===== src/rtl/shift_pkg.sv =====
// Shared opcodes, controller state encoding and effective-count helper for shift_seq_ctrl.
package shift_pkg;

    localparam logic [2:0] OP_LSR = 3'd0;
    localparam logic [2:0] OP_ASR = 3'd1;
    localparam logic [2:0] OP_LSL = 3'd2;
    localparam logic [2:0] OP_ROR = 3'd3;
    localparam logic [2:0] OP_ROL = 3'd4;

    typedef enum logic [1:0] {
        IDLE  = 2'd0,
        SHIFT = 2'd1,
        DONE  = 2'd2
    } state_e;

    function automatic logic op_legal(input logic [2:0] op);
        return op <= OP_ROL;
    endfunction

    // Shifts saturate at the operand width; rotates wrap modulo the width.
    function automatic int unsigned eff_count(input logic [2:0] op,
                                              input int unsigned amt,
                                              input int unsigned width);
        int unsigned n;
        case (op)
            OP_LSR, OP_ASR, OP_LSL: n = (amt > width) ? width : amt;
            OP_ROR, OP_ROL:         n = amt % width;
            default:                n = 0;
        endcase
        return n;
    endfunction

endpackage


===== src/rtl/shift_step.sv =====
// Single-bit shift/rotate step: next datapath value and the bit that leaves it.
module shift_step
    import shift_pkg::*;
#(
    parameter int unsigned WIDTH = 8
) (
    input  logic [2:0]       op_i,
    input  logic [WIDTH-1:0] d_i,
    output logic [WIDTH-1:0] d_o,
    output logic             bit_o
);

    always_comb begin
        d_o   = d_i;
        bit_o = 1'b0;
        case (op_i)
            OP_LSR: begin
                d_o   = {1'b0, d_i[WIDTH-1:1]};
                bit_o = d_i[0];
            end
            OP_ASR: begin
                d_o   = {d_i[WIDTH-1], d_i[WIDTH-1:1]};
                bit_o = d_i[0];
            end
            OP_LSL: begin
                d_o   = {d_i[WIDTH-2:0], 1'b0};
                bit_o = d_i[WIDTH-1];
            end
            OP_ROR: begin
                d_o   = {d_i[0], d_i[WIDTH-1:1]};
                bit_o = d_i[0];
            end
            OP_ROL: begin
                d_o   = {d_i[WIDTH-2:0], d_i[WIDTH-1]};
                bit_o = d_i[WIDTH-1];
            end
            default: begin
                d_o   = d_i;
                bit_o = 1'b0;
            end
        endcase
    end

endmodule


===== src/rtl/shift_seq_ctrl.sv =====
// Multi-cycle serial shift/rotate sequencer: one bit step per clock, valid/ready on both sides.
module shift_seq_ctrl
    import shift_pkg::*;
#(
    parameter int unsigned WIDTH = 8,
    parameter int unsigned AMT_W = 4
) (
    input  logic             clk,
    input  logic             rst_n,
    input  logic             in_valid,
    output logic             in_ready,
    input  logic [2:0]       in_op,
    input  logic [AMT_W-1:0] in_amt,
    input  logic [WIDTH-1:0] in_data,
    output logic             out_valid,
    input  logic             out_ready,
    output logic [WIDTH-1:0] out_data,
    output logic             out_zero,
    output logic             out_carry,
    output logic             out_err
);

    localparam int unsigned CNT_W = $clog2(WIDTH + 1);

    state_e             state_q, state_d;
    logic [WIDTH-1:0]   data_q, data_d;
    logic [2:0]         op_q, op_d;
    logic [CNT_W-1:0]   cnt_q, cnt_d;
    logic               carry_q, carry_d;
    logic               err_q, err_d;
    logic               in_ready_q;
    logic               out_valid_q;

    logic [CNT_W-1:0]   eff_cnt;
    logic [WIDTH-1:0]   step_data;
    logic               step_bit;

    assign eff_cnt = CNT_W'(eff_count(in_op, 32'(in_amt), WIDTH));

    shift_step #(.WIDTH(WIDTH)) u_step (
        .op_i  (op_q),
        .d_i   (data_q),
        .d_o   (step_data),
        .bit_o (step_bit)
    );

    // Next-state and datapath update.
    always_comb begin
        state_d = state_q;
        data_d  = data_q;
        op_d    = op_q;
        cnt_d   = cnt_q;
        carry_d = carry_q;
        err_d   = err_q;
        case (state_q)
            IDLE: begin
                if (in_valid) begin
                    data_d  = in_data;
                    op_d    = in_op;
                    cnt_d   = eff_cnt;
                    carry_d = 1'b0;
                    err_d   = !op_legal(in_op);
                    state_d = (eff_cnt != '0) ? SHIFT : DONE;
                end
            end
            SHIFT: begin
                data_d  = step_data;
                carry_d = step_bit;
                cnt_d   = cnt_q - CNT_W'(1);
                if (cnt_q == CNT_W'(1)) begin
                    state_d = DONE;
                end
            end
            DONE: begin
                if (out_ready) begin
                    state_d = IDLE;
                end
            end
            default: state_d = IDLE;
        endcase
    end

    always_ff @(posedge clk or negedge rst_n) begin
        if (!rst_n) begin
            state_q     <= IDLE;
            data_q      <= '0;
            op_q        <= OP_LSR;
            cnt_q       <= '0;
            carry_q     <= 1'b0;
            err_q       <= 1'b0;
            in_ready_q  <= 1'b1;
            out_valid_q <= 1'b0;
        end else begin
            state_q     <= state_d;
            data_q      <= data_d;
            op_q        <= op_d;
            cnt_q       <= cnt_d;
            carry_q     <= carry_d;
            err_q       <= err_d;
            in_ready_q  <= (state_d == IDLE);
            out_valid_q <= (state_d == DONE);
        end
    end

    assign in_ready  = in_ready_q;
    assign out_valid = out_valid_q;
    assign out_data  = data_q;
    assign out_zero  = ~|data_q;
    assign out_carry = carry_q;
    assign out_err   = err_q;

endmodule

===== config.mk =====
export PLATFORM = asap7
export DESIGN_NAME = shift_seq_ctrl
export DESIGN_NICKNAME = d
export VERILOG_FILES = /design/src/rtl/shift_pkg.sv /design/src/rtl/shift_step.sv /design/src/rtl/shift_seq_ctrl.sv
export SDC_FILE = /design/constraint.sdc
export NUM_CORES = 1
export LEC_CHECK = 0
export ABC_AREA = 1
export BUFFER_PORTS_ARGS = -buffer_cell BUFx4_ASAP7_75t_R
export CAP_MARGIN = 20
export CORE_ASPECT_RATIO = 1.4
export CORE_UTILIZATION = 55
export CORNER = BC
export DETAILED_ROUTE_END_ITERATION = 16
export PLACE_DENSITY_LB_ADDON = 0.15
export SYNTH_ARGS = -nofsm -noshare
export SYNTH_HDL_FRONTEND = slang
export SYNTH_SLANG_ARGS = --single-unit

===== constraint.sdc =====
# times in ps, capacitances in fF
create_clock -name clk -period 230 [get_ports clk]
set_input_delay 11.5 -clock clk [delete_from_list [all_inputs] [get_ports clk]]
set_output_delay 11.5 -clock clk [all_outputs]
set_load 1 [all_outputs]

=== Yosys cells after proc, flatten, opt, wreduce, memory -nomap -nowiden ===
Index checks and enable logic that the tools add are counted.

* Bits in registers: 21
* Logic and storage cells: 60
* Output and inout bits: 13
* Input bits: 19

* Order comparisons: 2
* Reductions and logical operators: 17
* Add/subtract/negate cells: 1
* Muxes and demuxes: 15
* Equal/unequal tests: 16

{| class="wikitable"
|+ Operators by type and width
! kind !! count
|-
| case mux 8 bit (5 select lines) || 1
|-
| case mux 4 bit (2 select lines) || 2
|-
| case mux 8 bit (2 select lines) || 1
|-
| == test 3 x 2 -> 1 bit, second input constant || 4
|-
| two-way mux 2 bit || 4
|-
| two-way mux 4 bit || 2
|-
| two-way mux 8 bit || 1
|-
| OR reduction 8 bit || 1
|-
| == test 3 x 1 -> 1 bit, second input constant || 2
|-
| == test 3 bit, second input constant || 2
|-
| zero test 3 bit || 2
|-
| inequality test 6 x 1 -> 1 bit, second input constant || 1
|-
| case mux 2 bit (3 select lines) || 1
|-
| OR reduction 3 bit || 2
|-
| inequality test 5 x 1 -> 1 bit, second input constant || 1
|-
| == test 2 bit, second input constant || 2
|-
| == test 4 x 1 -> 1 bit, second input constant || 1
|-
| > comparator 4 bit, second input constant || 1
|-
| zero test 2 bit || 2
|-
| inequality test 2 bit, second input constant || 2
|-
| case mux 1 bit (2 select lines) || 2
|-
| AND reduction 2 bit || 2
|-
| AND reduction 4 bit || 1
|-
| nonzero test 4 bit || 1
|-
| other kinds (8) || 10
|}

=== Longest topological paths before layout ===
Gate-level depths: netlist of the first run.

* Word-level depth: 8
* Depth in mapped cells: 7
* Gate-level depth less buffers: 7

=== By module ===
A second synthesis of the first run with hierarchy kept.

* Cell total of the unflattened synthesis: 181
* Area total of the unflattened synthesis: 22.584 µm²

{| class="wikitable"
|+ Modules (own cells, without submodules)
! module !! area each (µm²) !! times used !! cells each !! seq. area each (µm²)
|-
| shift_seq_ctrl || 17.117 || 1 || 128 || 7.582
|-
| shift_step || 5.468 || 1 || 53 || 0.000
|}

=== Least setup slack after synthesis of the first run ===
Ideal clock, no wire load.

* Path kind: flip-flop to flip-flop
* Start: reg out_valid (netlist name)
* End: reg data_q[3], in the netlist out_data[3]
* Setup slack: 49.6 ps
* Stages on the path, launching flop included: 7
* Period minus slack after synthesis: 180.4 ps
* Required time: 215.0 ps
* Arrival time: 165.4 ps
* Setup time: 15.0 ps
* Path buffers: 1
* Cells stage by stage: DFFASRHQNx1 -> NAND2x2 -> AO21x1 -> OAI21x1 -> BUFx6f -> AND2x2 -> AOI21x1

{| class="wikitable"
|+ RTL lines
! element !! line !! RTL
|-
| end signal, assigned || shift_seq_ctrl.sv:95 || <nowiki>data_q <= data_d;</nowiki>
|-
| end, declared || shift_seq_ctrl.sv:26 || <nowiki>logic [WIDTH-1:0] data_q, data_d;</nowiki>
|}

=== Worst setup path after layout of the first run ===
* Start: reg state_q[0]
* End: reg data_q[0], in the netlist out_data[0]

* Longest elaborated chain between the ends: 3
* Elaborated cells on any way between the ends: 7
* Classes of those cells: eq/ne: 3; mux: 1; reduce/logical: 3

{| class="wikitable"
|+ RTL lines
! element !! line !! RTL
|-
| start, declared || shift_seq_ctrl.sv:25 || <nowiki>state_e state_q, state_d;</nowiki>
|-
| start signal, assigned || shift_seq_ctrl.sv:94 || <nowiki>state_q <= state_d;</nowiki>
|-
| == test 2 x 1 -> 1 bit / zero test 2 bit (equally long branches) || shift_seq_ctrl.sv:55 || <nowiki>case (state_q)</nowiki>
|-
| inequality test 6 x 1 -> 1 bit (no source line) (tied with other cells) || n/a ||
|-
| AND reduction 3 bit (no source line) || n/a ||
|}

Several ways; a longest one is shown, not always the timed one.
A chain may end at the register's enable or synchronous reset.

==> metrics.csv, run 1 <==
stage,metric,value,unit
die,dieArea,67.12,sq um
pwr,leakagePower,13.14,nW
detailed_routing,routed_wl,393,um
logic_synthesis,avgSynthCellArea,0.1285,sq um
worst_setup_path,slowest_stage,DFFASRHQNx1,
placed_design,io_buffers,31,
clocking,cts_buffer_depth,2,
timing,drv_slew,0,
global_route,track_usage,0.07872,
logic_synthesis,synth_cell_types,29,
timing,clock_skew,2.966,ps
logic_synthesis,yosys-top-cells-area,"DFFASRHQNx1, AOI21x1, OAI21x1",
worst_setup_path,worstPathRequired,251,ps
job,drv_cap,0,
clocking,clk_latency,34,ps
timing,slew_headroom,0.6749,
die,initial_core_util,0.5757,
timing,finalSetupViolations,0,
clocking,hold_buffers,12,
timing,fin_setup_tns,0,ps
die,io_pins,32,
detailed_routing,drc_errors,0,
die,die_h,9.302,um
detailed_routing,via_per_inst,5.711,
clocking,cts_tree,done,
worst_setup_path,cp_common_cell,OAI21x1,
pwr,peakVddDrop,0.01269,V
global_route,grt_pass1_wl,698,um
layout,antenna_cells_inserted,0,
layout,final_util,0.7484,
layout,fillers,223,
detailed_routing,num_vias,1582,
placed_design,gp_congestion,0.5120,
logic_synthesis,yosysTopAreaCellShare,0.3619,
logic_synthesis,netlist_area,20.95,sq um
placed_design,dp_cells,262,
worst_setup_path,end_kind,flop,
logic_synthesis,synth.largest_area_cell,DFFASRHQNx1,
layout,area_delta_synth_final,30.00,%
worst_setup_path,crit_family,compound AO/OA/AOI/OAI gates,
global_route,grt_pass1_vias,1648,
clocking,htreeDepth,1,
logic_synthesis,synth_cells,163,
worst_setup_path,crit_fanout,16,
timing,whs,2.199,ps
status,outcome,finished clean,
global_route,overflow,0,
clocking,path_clk_slew,24,ps
placed_design,dpl.hpwl,316.2,um
layout,nets,246,
detailed_routing,wl_m4,32,um
clocking,numClockSinks,20,
die,die-width,7.216,um
detailed_routing,antenna_left,0,
die,row_count,26,
clocking,cts-resized-gates,0,
worst_setup_path,startpoint_type,flop,
worst_setup_path,critPathKind,flop to flop,
die,core,36.39,sq um
worst_setup_path,rrSetupSlack,29,ps
timing,timing.fmax,4973,MHz
logic_synthesis,ys_seq_area_frac,0.3619,
pwr,totalPowerFinal,1.037,mW
logic_synthesis,synthTopCellsByCount,"AOI21x1, INVx1, DFFASRHQNx1",
timing,worst_pin_slew,104.0,ps
logic_synthesis,ys_ff_latch,20,
clocking,post-cts-setup-buffers,0,
layout,final_cells,277,
timing,fin_crit,201.1,ps
global_route,grt_max_degree,21,
detailed_routing,firstDrtPassIters,2,
pwr,power_density,38070,mW/mm^2
detailed_routing,wl_per_cell,1.419,um
worst_setup_path,critical_path_buf_inv_count,3,
clocking,clock_tree.root_cell,BUFx2,
logic_synthesis,yosysWarnings,1,
detailed_routing,routed-wl-m3,227,um
min_path,min_path_type,input pin to flop,
logic_synthesis,synth_flop_cell,DFFASRHQNx1,
worst_setup_path,cp.arrival,222,ps
worst_setup_path,crit_chain,INVx3 -> OAI21x1 -> INVx2 -> OAI21x1 -> INVx1 -> OAI21x1 -> OAI21x1,
clocking,cts_buffers,3,
worst_setup_path,slowest_delay,57,ps
timing,timing.final.crit_share,0.8743,
timing,rsz0062_at_grt,false,
detailed_routing,drt_iter0_drc,12,
logic_synthesis,synthArstFlopShare,1.000,
layout,layout-drive-gt1-share,0.3156,
detailed_routing,wl_m2,120,um
timing,report.final.hold_viol_count,0,
## cell usage in the layout (no fill, tap or decap), types with 2 or more instances in the layout
cell type / netlist / layout
BUFx4: 0 / 31
DFFASRHQNx1: 20 / 20
AND2x2: 7 / 7
AND4x1: 2 / 2
INVx2: 3 / 3
OAI21x1: 14 / 14
AOI21x1: 24 / 24
OA211x2: 2 / 2
OA21x2: 4 / 4
TIEHIx1: 1 / 20
NAND2x2: 2 / 2
NAND2x1: 18 / 18
AO21x1: 8 / 8
OR2x2: 2 / 2
NOR2x1: 9 / 9
INVx1: 24 / 24
OAI22x1: 4 / 4
AND3x1: 6 / 6
BUFx2: 2 / 15
## area by class of cell
cell class / count / area, sq um / area share
Sequential cell: 20 / 7.582 / 0.2784
Multi-Input combinational cell: 109 / 11.50 / 0.4224
Tie cell: 20 / 0.8748 / 0.03212
Inverter: 29 / 1.414 / 0.05193
Tap cell: 52 / 1.516 / 0.05567
Timing Repair Buffer: 44 / 4.126 / 0.1515
Clock buffer: 3 / 0.2187 / 0.008030
## per-layer routing
layer	up-vias	track usage	part of all wire
M6	0	0	0
M3	82	0.1857	0.58
M1	641	-	-
M4	17	0.02280	0.081
M7	-	0	0
M5	0	0.02460	0.033
M2	842	0.1432	0.31
## power breakdown
part / internal (mW) / switching (mW)
clock: 0.0179 / 0.0387
sequential: 0.230 / 0.0983
combinational: 0.293 / 0.359
## worst paths after layout
path	startpoint	endpoint	cells after the start
hold reg to reg	cnt_q[3]$_DFFE_PN0P_	cnt_q[3]$_DFFE_PN0P_	1
max in group asynchronous	rst_n	in_ready$_DFF_PN1_	3
hold / removal	in_amt[1]	out_valid$_DFF_PN0_	4
setup / recovery	state_q[0]$_DFF_PN0_	out_data[0]$_DFFE_PN0P_	7
min in group asynchronous	rst_n	out_data[3]$_DFFE_PN0P_	3
setup reg to reg	state_q[0]$_DFF_PN0_	out_data[0]$_DFFE_PN0P_	7
## through the flow
step	setup slack, ps	instance area, sq um
2_1_floorplan	49.61	21.78
3_3_place_gp	37.41	26.14
3_5_place_dp	33.45	26.14
4_1_cts	29.43	27.24
5_1_grt	21.86	27.24
6_report	28.92	27.24
## logic make-up (layout without fill, tap and decap cells)
kind of cell           Yosys count  after routing  synth area share
AO/OA/AOI/OAI                   58             58            0.3166
other                            1             20          0.002088
buffers and inverters           33             76           0.08699
AND/OR/NAND/NOR                 50             50            0.2248
flip-flops                      20             20            0.3619
XOR/XNOR                         1              1          0.007655
## tightest hold or removal path, cell delays in order
cell and delay [ps]:
BUFx4 15, OAI22x1 6, NAND2x1 9, OAI21x1 8
## state kept, by name, indices dropped and copies added (netlist names)
| signal | count |
|---|---|
| out_data | 8 |
| out_err | 1 |
| cnt_q | 4 |
| out_valid | 1 |
| in_ready | 1 |
| out_carry | 1 |
| op_q | 3 |
| state_q | 1 |
(Power assumes the default switching activity.)
==> run 2: changes to the inputs <==
Settings changed: SETUP_SLACK_MARGIN set to 40.0.
==> metrics.csv, run 2 (synthesis gave the netlist of run 1 again) <==
stage,metric,value,unit,change
status,outcome,finished clean,,
global_route,grt_pass1_wl,709,um,+1.6%
layout,fillers,214,,-4.0%
worst_setup_path,end_kind,flop,,
clocking,clock_tree.root_cell,BUFx2,,
clocking,cts_buffers,3,,unchanged
layout,multiInputGateArea,11.50,sq um,unchanged
worst_setup_path,r2r-end,out_data[4]$_DFFE_PN0P_,,
die,dieArea,67.12,sq um,unchanged
timing,timing.fmax,5471,MHz,+10%
min_path,hold_depth,4,,unchanged
worst_setup_path,worstPathRequired,251,ps,about the same
worst_setup_path,reg2reg_depth,6,,-1
worst_setup_path,regToRegStartpoint,op_q[2]$_DFFE_PN0P_,,
timing,rsz0062_at_grt,false,,
worst_setup_path,crit_family,simple AND/OR/NAND/NOR gates,,
die,io_pins,32,,unchanged
min_path,min_path_type,input pin to flop,,
detailed_routing,antenna_left,0,,unchanged
placed_design,placed_area,26.14,sq um,unchanged
timing,report.final.hold_viol_count,0,,unchanged
timing,drv_slew,0,,unchanged
min_path,hold_start,in_amt[1],,
worst_setup_path,critical_path_buf_inv_count,1,,-2
layout,layout-drive-gt1-share,0.3362,,+0.02065
layout,nets,253,,+2.8%
layout,area_delta_synth_final,33.48,%,
die,initial_core_util,0.5757,,unchanged
clocking,cts_buffer_depth,2,,unchanged
die,die_h,9.302,um,unchanged
die,row_count,26,,unchanged
global_route,grt_max_degree,21,,unchanged
timing,slew_headroom,0.7228,,+0.04795
clocking,htreeDepth,1,,unchanged
global_route,grt_pass1_vias,1699,,+3.1%
detailed_routing,num_vias,1638,,+3.5%
detailed_routing,wl_per_cell,1.433,um,+1.0%
min_path,whs_endpoint,out_valid$_DFF_PN0_,,
pwr,power_density,39070,mW/mm^2,+2.6%
worst_setup_path,critPathKind,flop to flop,,
timing,clock_skew,3.289,ps,+0.3226 ps
timing,fin_setup_tns,0,ps,unchanged
placed_design,dpl.hpwl,316.2,um,unchanged
detailed_routing,firstDrtPassIters,2,,unchanged
job,drv_cap,0,,unchanged
layout,final_area,27.96,sq um,+2.7%
placed_design,io_buffers,31,,unchanged
worst_setup_path,slowest_delay,63,ps,+5 ps
timing,fin_crit,182.8,ps,-18.30 ps
worst_setup_path,crit_fanout,6,,-10
worst_setup_path,rrSetupSlack,47,ps,+18 ps
layout,most-common-layout-cells,"BUFx4, INVx1, AOI21x1",,
clocking,clk_latency,34,ps,about the same
detailed_routing,drc_errors,0,,unchanged
worst_setup_path,cp.arrival,204,ps,-18 ps
worst_setup_path,slowest_stage,DFFASRHQNx1,,
detailed_routing,via_per_inst,5.768,,+0.99%
worst_setup_path,cp_common_cell,AOI21x1,,
pwr,leakagePower,13.76,nW,+4.7%
timing,finalSetupViolations,0,,unchanged
detailed_routing,routed_wl,407,um,+3.6%
detailed_routing,drt_iter0_drc,17,,+5
global_route,track_usage,0.08003,,+0.001301
timing,timing.final.crit_share,0.7947,,-0.07955
timing,whs,2.215,ps,+0.01516 ps
layout,antenna_cells_inserted,0,,unchanged
layout,final_util,0.7684,,+0.02003
placed_design,gp_congestion,0.5120,,unchanged
clocking,path_clk_slew,25,ps,about the same
layout,layout_commonest_cell,BUFx4,,
clocking,cts_tree,done,,
global_route,overflow,0,,unchanged
worst_setup_path,startpoint_type,flop,,
timing,worst_pin_slew,88.69,ps,-15.34 ps
layout,seqCellArea,7.582,sq um,unchanged
clocking,numClockSinks,20,,unchanged
layout,largest_register_ffs,8,,unchanged
die,core,36.39,sq um,unchanged
worst_setup_path,crit_chain,NAND3x1 -> NAND2x2 -> BUFx3 -> AOI21x1 -> NAND2x1 -> AOI21x1,,
pwr,peakVddDrop,0.01348,V,+6.2%
die,die-width,7.216,um,unchanged
## run 2: changes by cell type in the layout (fill, tap and decap cells not counted)
cell    change
BUFx3       +5
BUFx6f      +2
## run 2: worst max path at each step
stage / start / endpoint / slack [ps] / depth (start not counted)
floorplan: out_valid$_DFF_PN0_ / out_data[3]$_DFFE_PN0P_ / 50 / 6
global placement: state_q[0]$_DFF_PN0_ / out_data[0]$_DFFE_PN0P_ / 37 / 7
detailed placement: state_q[0]$_DFF_PN0_ / out_data[0]$_DFFE_PN0P_ / 33 / 7
CTS: op_q[0]$_DFFE_PN0P_ / out_data[4]$_DFFE_PN0P_ / 48 / 7
global route: out_valid$_DFF_PN0_ / cnt_q[2]$_DFFE_PN0P_ / 41 / 5
finish: op_q[2]$_DFFE_PN0P_ / out_data[4]$_DFFE_PN0P_ / 47 / 6
## run 2: metrics by stage
step	std cells	power (mW)	worst slack [ps]
global route	284	1.133	40.66
floorplan	182	0.8539	49.61
global placement	262	0.9709	37.41
finish	284	1.092	47.21
detailed placement	262	0.9816	33.45
CTS	282	1.082	47.72
## run 2: where the power goes
part / internal, mW / switching (mW) / leakage, nW
Combinational: 0.333 / 0.376 / 11.3
Sequential: 0.230 / 0.0962 / 2.32
Clock: 0.0179 / 0.0391 / 0.130
## run 2: cell type report
type | count | area share
Tap cell | 52 | 0.05422
Clock buffer | 3 | 0.007821
Tie cell | 20 | 0.03128
Sequential cell | 20 | 0.2711
Inverter | 29 | 0.05057
Multi-Input combinational cell | 109 | 0.4114
Timing Repair Buffer | 51 | 0.1736
## run 2: what timing repair did
action / CTS / global route
endpoints found under the hold margin: 30 / 0
hold buffers: 12 / 0
setup buffers: 5 / 2
gates resized for setup: 0 / 0
pin swaps: 1 / 0
endpoints found under the setup margin: 8 / 2
## run 2: routing by layer
layer | share of wire | GRT usage | routed length (um)
M7 | 0 | 0 | 0
M6 | 0 | 0 | 0
M5 | 0.032 | 0.02460 | 13
M4 | 0.071 | 0.02280 | 29
M3 | 0.59 | 0.1921 | 240
M2 | 0.30 | 0.1420 | 123
## run 2: worst reg2reg max path, stage by stage (launching register included)
cell	delay, ps
DFFASRHQNx1	63
NAND3x1	34
NAND2x2	21
BUFx3	23
AOI21x1	11
NAND2x1	10
AOI21x1	9
==> run 3: changes to the inputs <==
Settings changed: CORE_UTILIZATION 55 to 50.
Clock period 230 ps to 160 ps, I/O delays scaled along.
==> metrics.csv, run 3 (synthesis gave the netlist of run 1 again) <==
stage,metric,value,unit,change
global_route,grt_pass1_vias,1905,,+12%
die,io_pins,32,,unchanged
worst_setup_path,cp_common_cell,AOI21x1,,
clocking,path_clk_slew,25,ps,about the same
timing,worst_slack,-0.6101,ps,-47.82 ps
detailed_routing,num_vias,1898,,+16%
timing,drv_slew,0,,unchanged
min_path,hold_depth,4,,unchanged
global_route,grt_pass1_wl,846,um,+19%
timing,timing.final.crit_share,1.004,,+0.2091
clocking,cts_buffers,3,,unchanged
worst_setup_path,crit_family,simple AND/OR/NAND/NOR gates,,
pwr,power_density,61920,mW/mm^2,+58%
detailed_routing,firstDrtPassIters,2,,unchanged
layout,largest_register_ffs,8,,unchanged
timing,clock_skew,2.575,ps,-0.7133 ps
layout,most-common-layout-cells,"BUFx3, AOI21x1, BUFx4",,
min_path,whs_endpoint,out_data[3]$_DFFE_PN0P_,,
clocking,cts_tree,done,,
global_route,overflow,0,,unchanged
worst_setup_path,rrSetupSlack,-0.6,ps,-48 ps
layout,layout-drive-gt1-share,0.5090,,+0.1728
placed_design,dpl.hpwl,364,um,+15%
worst_setup_path,slowest_delay,53,ps,-9 ps
timing,rsz0062_at_grt,true,,
timing,slew_headroom,0.7842,,+0.06134
worst_setup_path,slowest_stage,DFFASRHQNx1,,
layout,layout_commonest_cell,BUFx3,,
detailed_routing,via_per_inst,5.700,,-1.2%
layout,final_area,34.25,sq um,+22%
worst_setup_path,worstPathRequired,191,ps,-60 ps
worst_setup_path,cp.arrival,192,ps,-12 ps
placed_design,dp_slack,4.696,ps,-28.76 ps
worst_setup_path,critPathKind,flop to flop,,
layout,area_delta_synth_final,63.47,%,
die,die-width,7.470,um,+3.5%
layout,antenna_cells_inserted,0,,unchanged
detailed_routing,wl_per_cell,1.604,um,+12%
worst_setup_path,reg2reg_depth,7,,+1
worst_setup_path,crit_chain,INVx2 -> OR3x2 -> NAND2x2 -> BUFx6f -> AOI21x1 -> NAND2x1 -> AOI21x1,,
detailed_routing,drt_iter0_drc,9,,-8
timing,worst_pin_slew,69.06,ps,-19.63 ps
detailed_routing,routed-wl-m3,333,um,+39%
status,violations,negative setup slack,,
timing,report.final.hold_viol_count,0,,unchanged
detailed_routing,drc_errors,0,,unchanged
worst_setup_path,crit_fanout,6,,unchanged
timing,fin_crit,160.6,ps,-22.18 ps
clocking,numClockSinks,20,,unchanged
worst_setup_path,startpoint_type,flop,,
clocking,cts_buffer_depth,2,,unchanged
detailed_routing,routed_wl,534,um,+31%
placed_design,placed_area,28.53,sq um,+9.1%
global_route,grt_max_degree,21,,unchanged
die,row_count,28,,+7.7%
die,core,40.82,sq um,+12%
global_route,track_usage,0.09065,,+0.01063
timing,finalSetupViolations,3,,+3
worst_setup_path,r2r-end,out_data[3]$_DFFE_PN0P_,,
layout,nets,298,,+18%
pwr,peakVddDrop,0.02722,V,+100%
worst_setup_path,end_kind,flop,,
worst_setup_path,regToRegStartpoint,op_q[0]$_DFFE_PN0P_,,
die,initial_core_util,0.5132,,-0.06250
die,die_h,9.658,um,+3.8%
pwr,leakagePower,19.89,nW,+45%
timing,timing.fmax,6226,MHz,+14%
clocking,clk_latency,34,ps,about the same
die,dieArea,72.15,sq um,+7.5%
detailed_routing,antenna_left,0,,unchanged
worst_setup_path,critical_path_buf_inv_count,2,,+1
clocking,htreeDepth,1,,unchanged
min_path,min_path_type,input pin to flop,,
layout,final_cells,333,,+17%
job,drv_cap,0,,unchanged
placed_design,dp_cells,287,,+9.5%
layout,fillers,180,,-16%
detailed_routing,wl_m2,152,um,+24%
clocking,clock_tree.root_cell,BUFx2,,
min_path,hold_start,in_data[3],,
detailed_routing,wl_m4,36,um,+24%
placed_design,io_buffers,31,,unchanged
status,outcome,"finished, violations left",,
placed_design,gp_congestion,0.5075,,-0.88%
[run 3: metrics by stage]
stage	total power [mW]	util	TNS [ps]	hold slack, ps
after global routing	2.182	0.8389	-21.80	2.375
after detailed placement	1.616	0.6989	0	17.16
after global placement	1.600	0.6989	0	17.00
after CTS	2.000	0.8111	0	2.122
final	2.121	0.8389	-1.222	2.740
after floorplan	1.246	-	-127.6	-17.79
[run 3: area by class of cell]
cell class,instances,area [sq um],area share
flip-flops and latches,20,7.582,0.2214
inverters,29,1.604,0.04683
tie cells,20,0.8748,0.02554
clock buffers,3,0.2187,0.006386
well taps,56,1.633,0.04768
repair buffers,96,9.958,0.2908
multi-input cells,109,12.38,0.3614
[run 3: worst max-delay path by stage]
| stage | start | endpoint | slack (ps) | depth (start not counted) |
|---|---|---|---|---|
| after global placement | op_q[0]$_DFFE_PN0P_ | out_data[3]$_DFFE_PN0P_ | 5 | 7 |
| after global routing | op_q[0]$_DFFE_PN0P_ | out_data[2]$_DFFE_PN0P_ | -5 | 6 |
| after floorplan | out_valid$_DFF_PN0_ | out_data[3]$_DFFE_PN0P_ | -18 | 6 |
| after detailed placement | op_q[0]$_DFFE_PN0P_ | out_data[1]$_DFFE_PN0P_ | 5 | 7 |
| final | op_q[0]$_DFFE_PN0P_ | out_data[3]$_DFFE_PN0P_ | -0.6 | 7 |
| after CTS | out_valid$_DFF_PN0_ | in_ready$_DFF_PN1_ | 3 | 8 |
[run 3: routing by layer]
layer | share of wire | GRT usage
M5 | 0.022 | 0.01899
M4 | 0.067 | 0.01683
M7 | 0 | 0
M3 | 0.62 | 0.2317
M6 | 0 | 0
M2 | 0.28 | 0.1625
[run 3: timing repair]
item / CTS / global route
gates cloned: 1 / 0
endpoints found under the hold margin: 31 / 0
hold buffers: 14 / 0
pin swaps: 9 / 4
setup buffers: 23 / 5
resized for setup: 36 / 14
endpoints found under the setup margin: 30 / 31
[run 3: worst min-delay path, cell delays in order]
cell	delay (ps)
BUFx2	10
BUFx4	17
AOI21x1	8
AOI21x1	7
[run 3: power by group]
part / internal (mW) / total [mW] / switching [mW]
logic: 0.858 / 1.62 / 0.766
clock network: 0.0258 / 0.0825 / 0.0567
registers: 0.330 / 0.415 / 0.0844
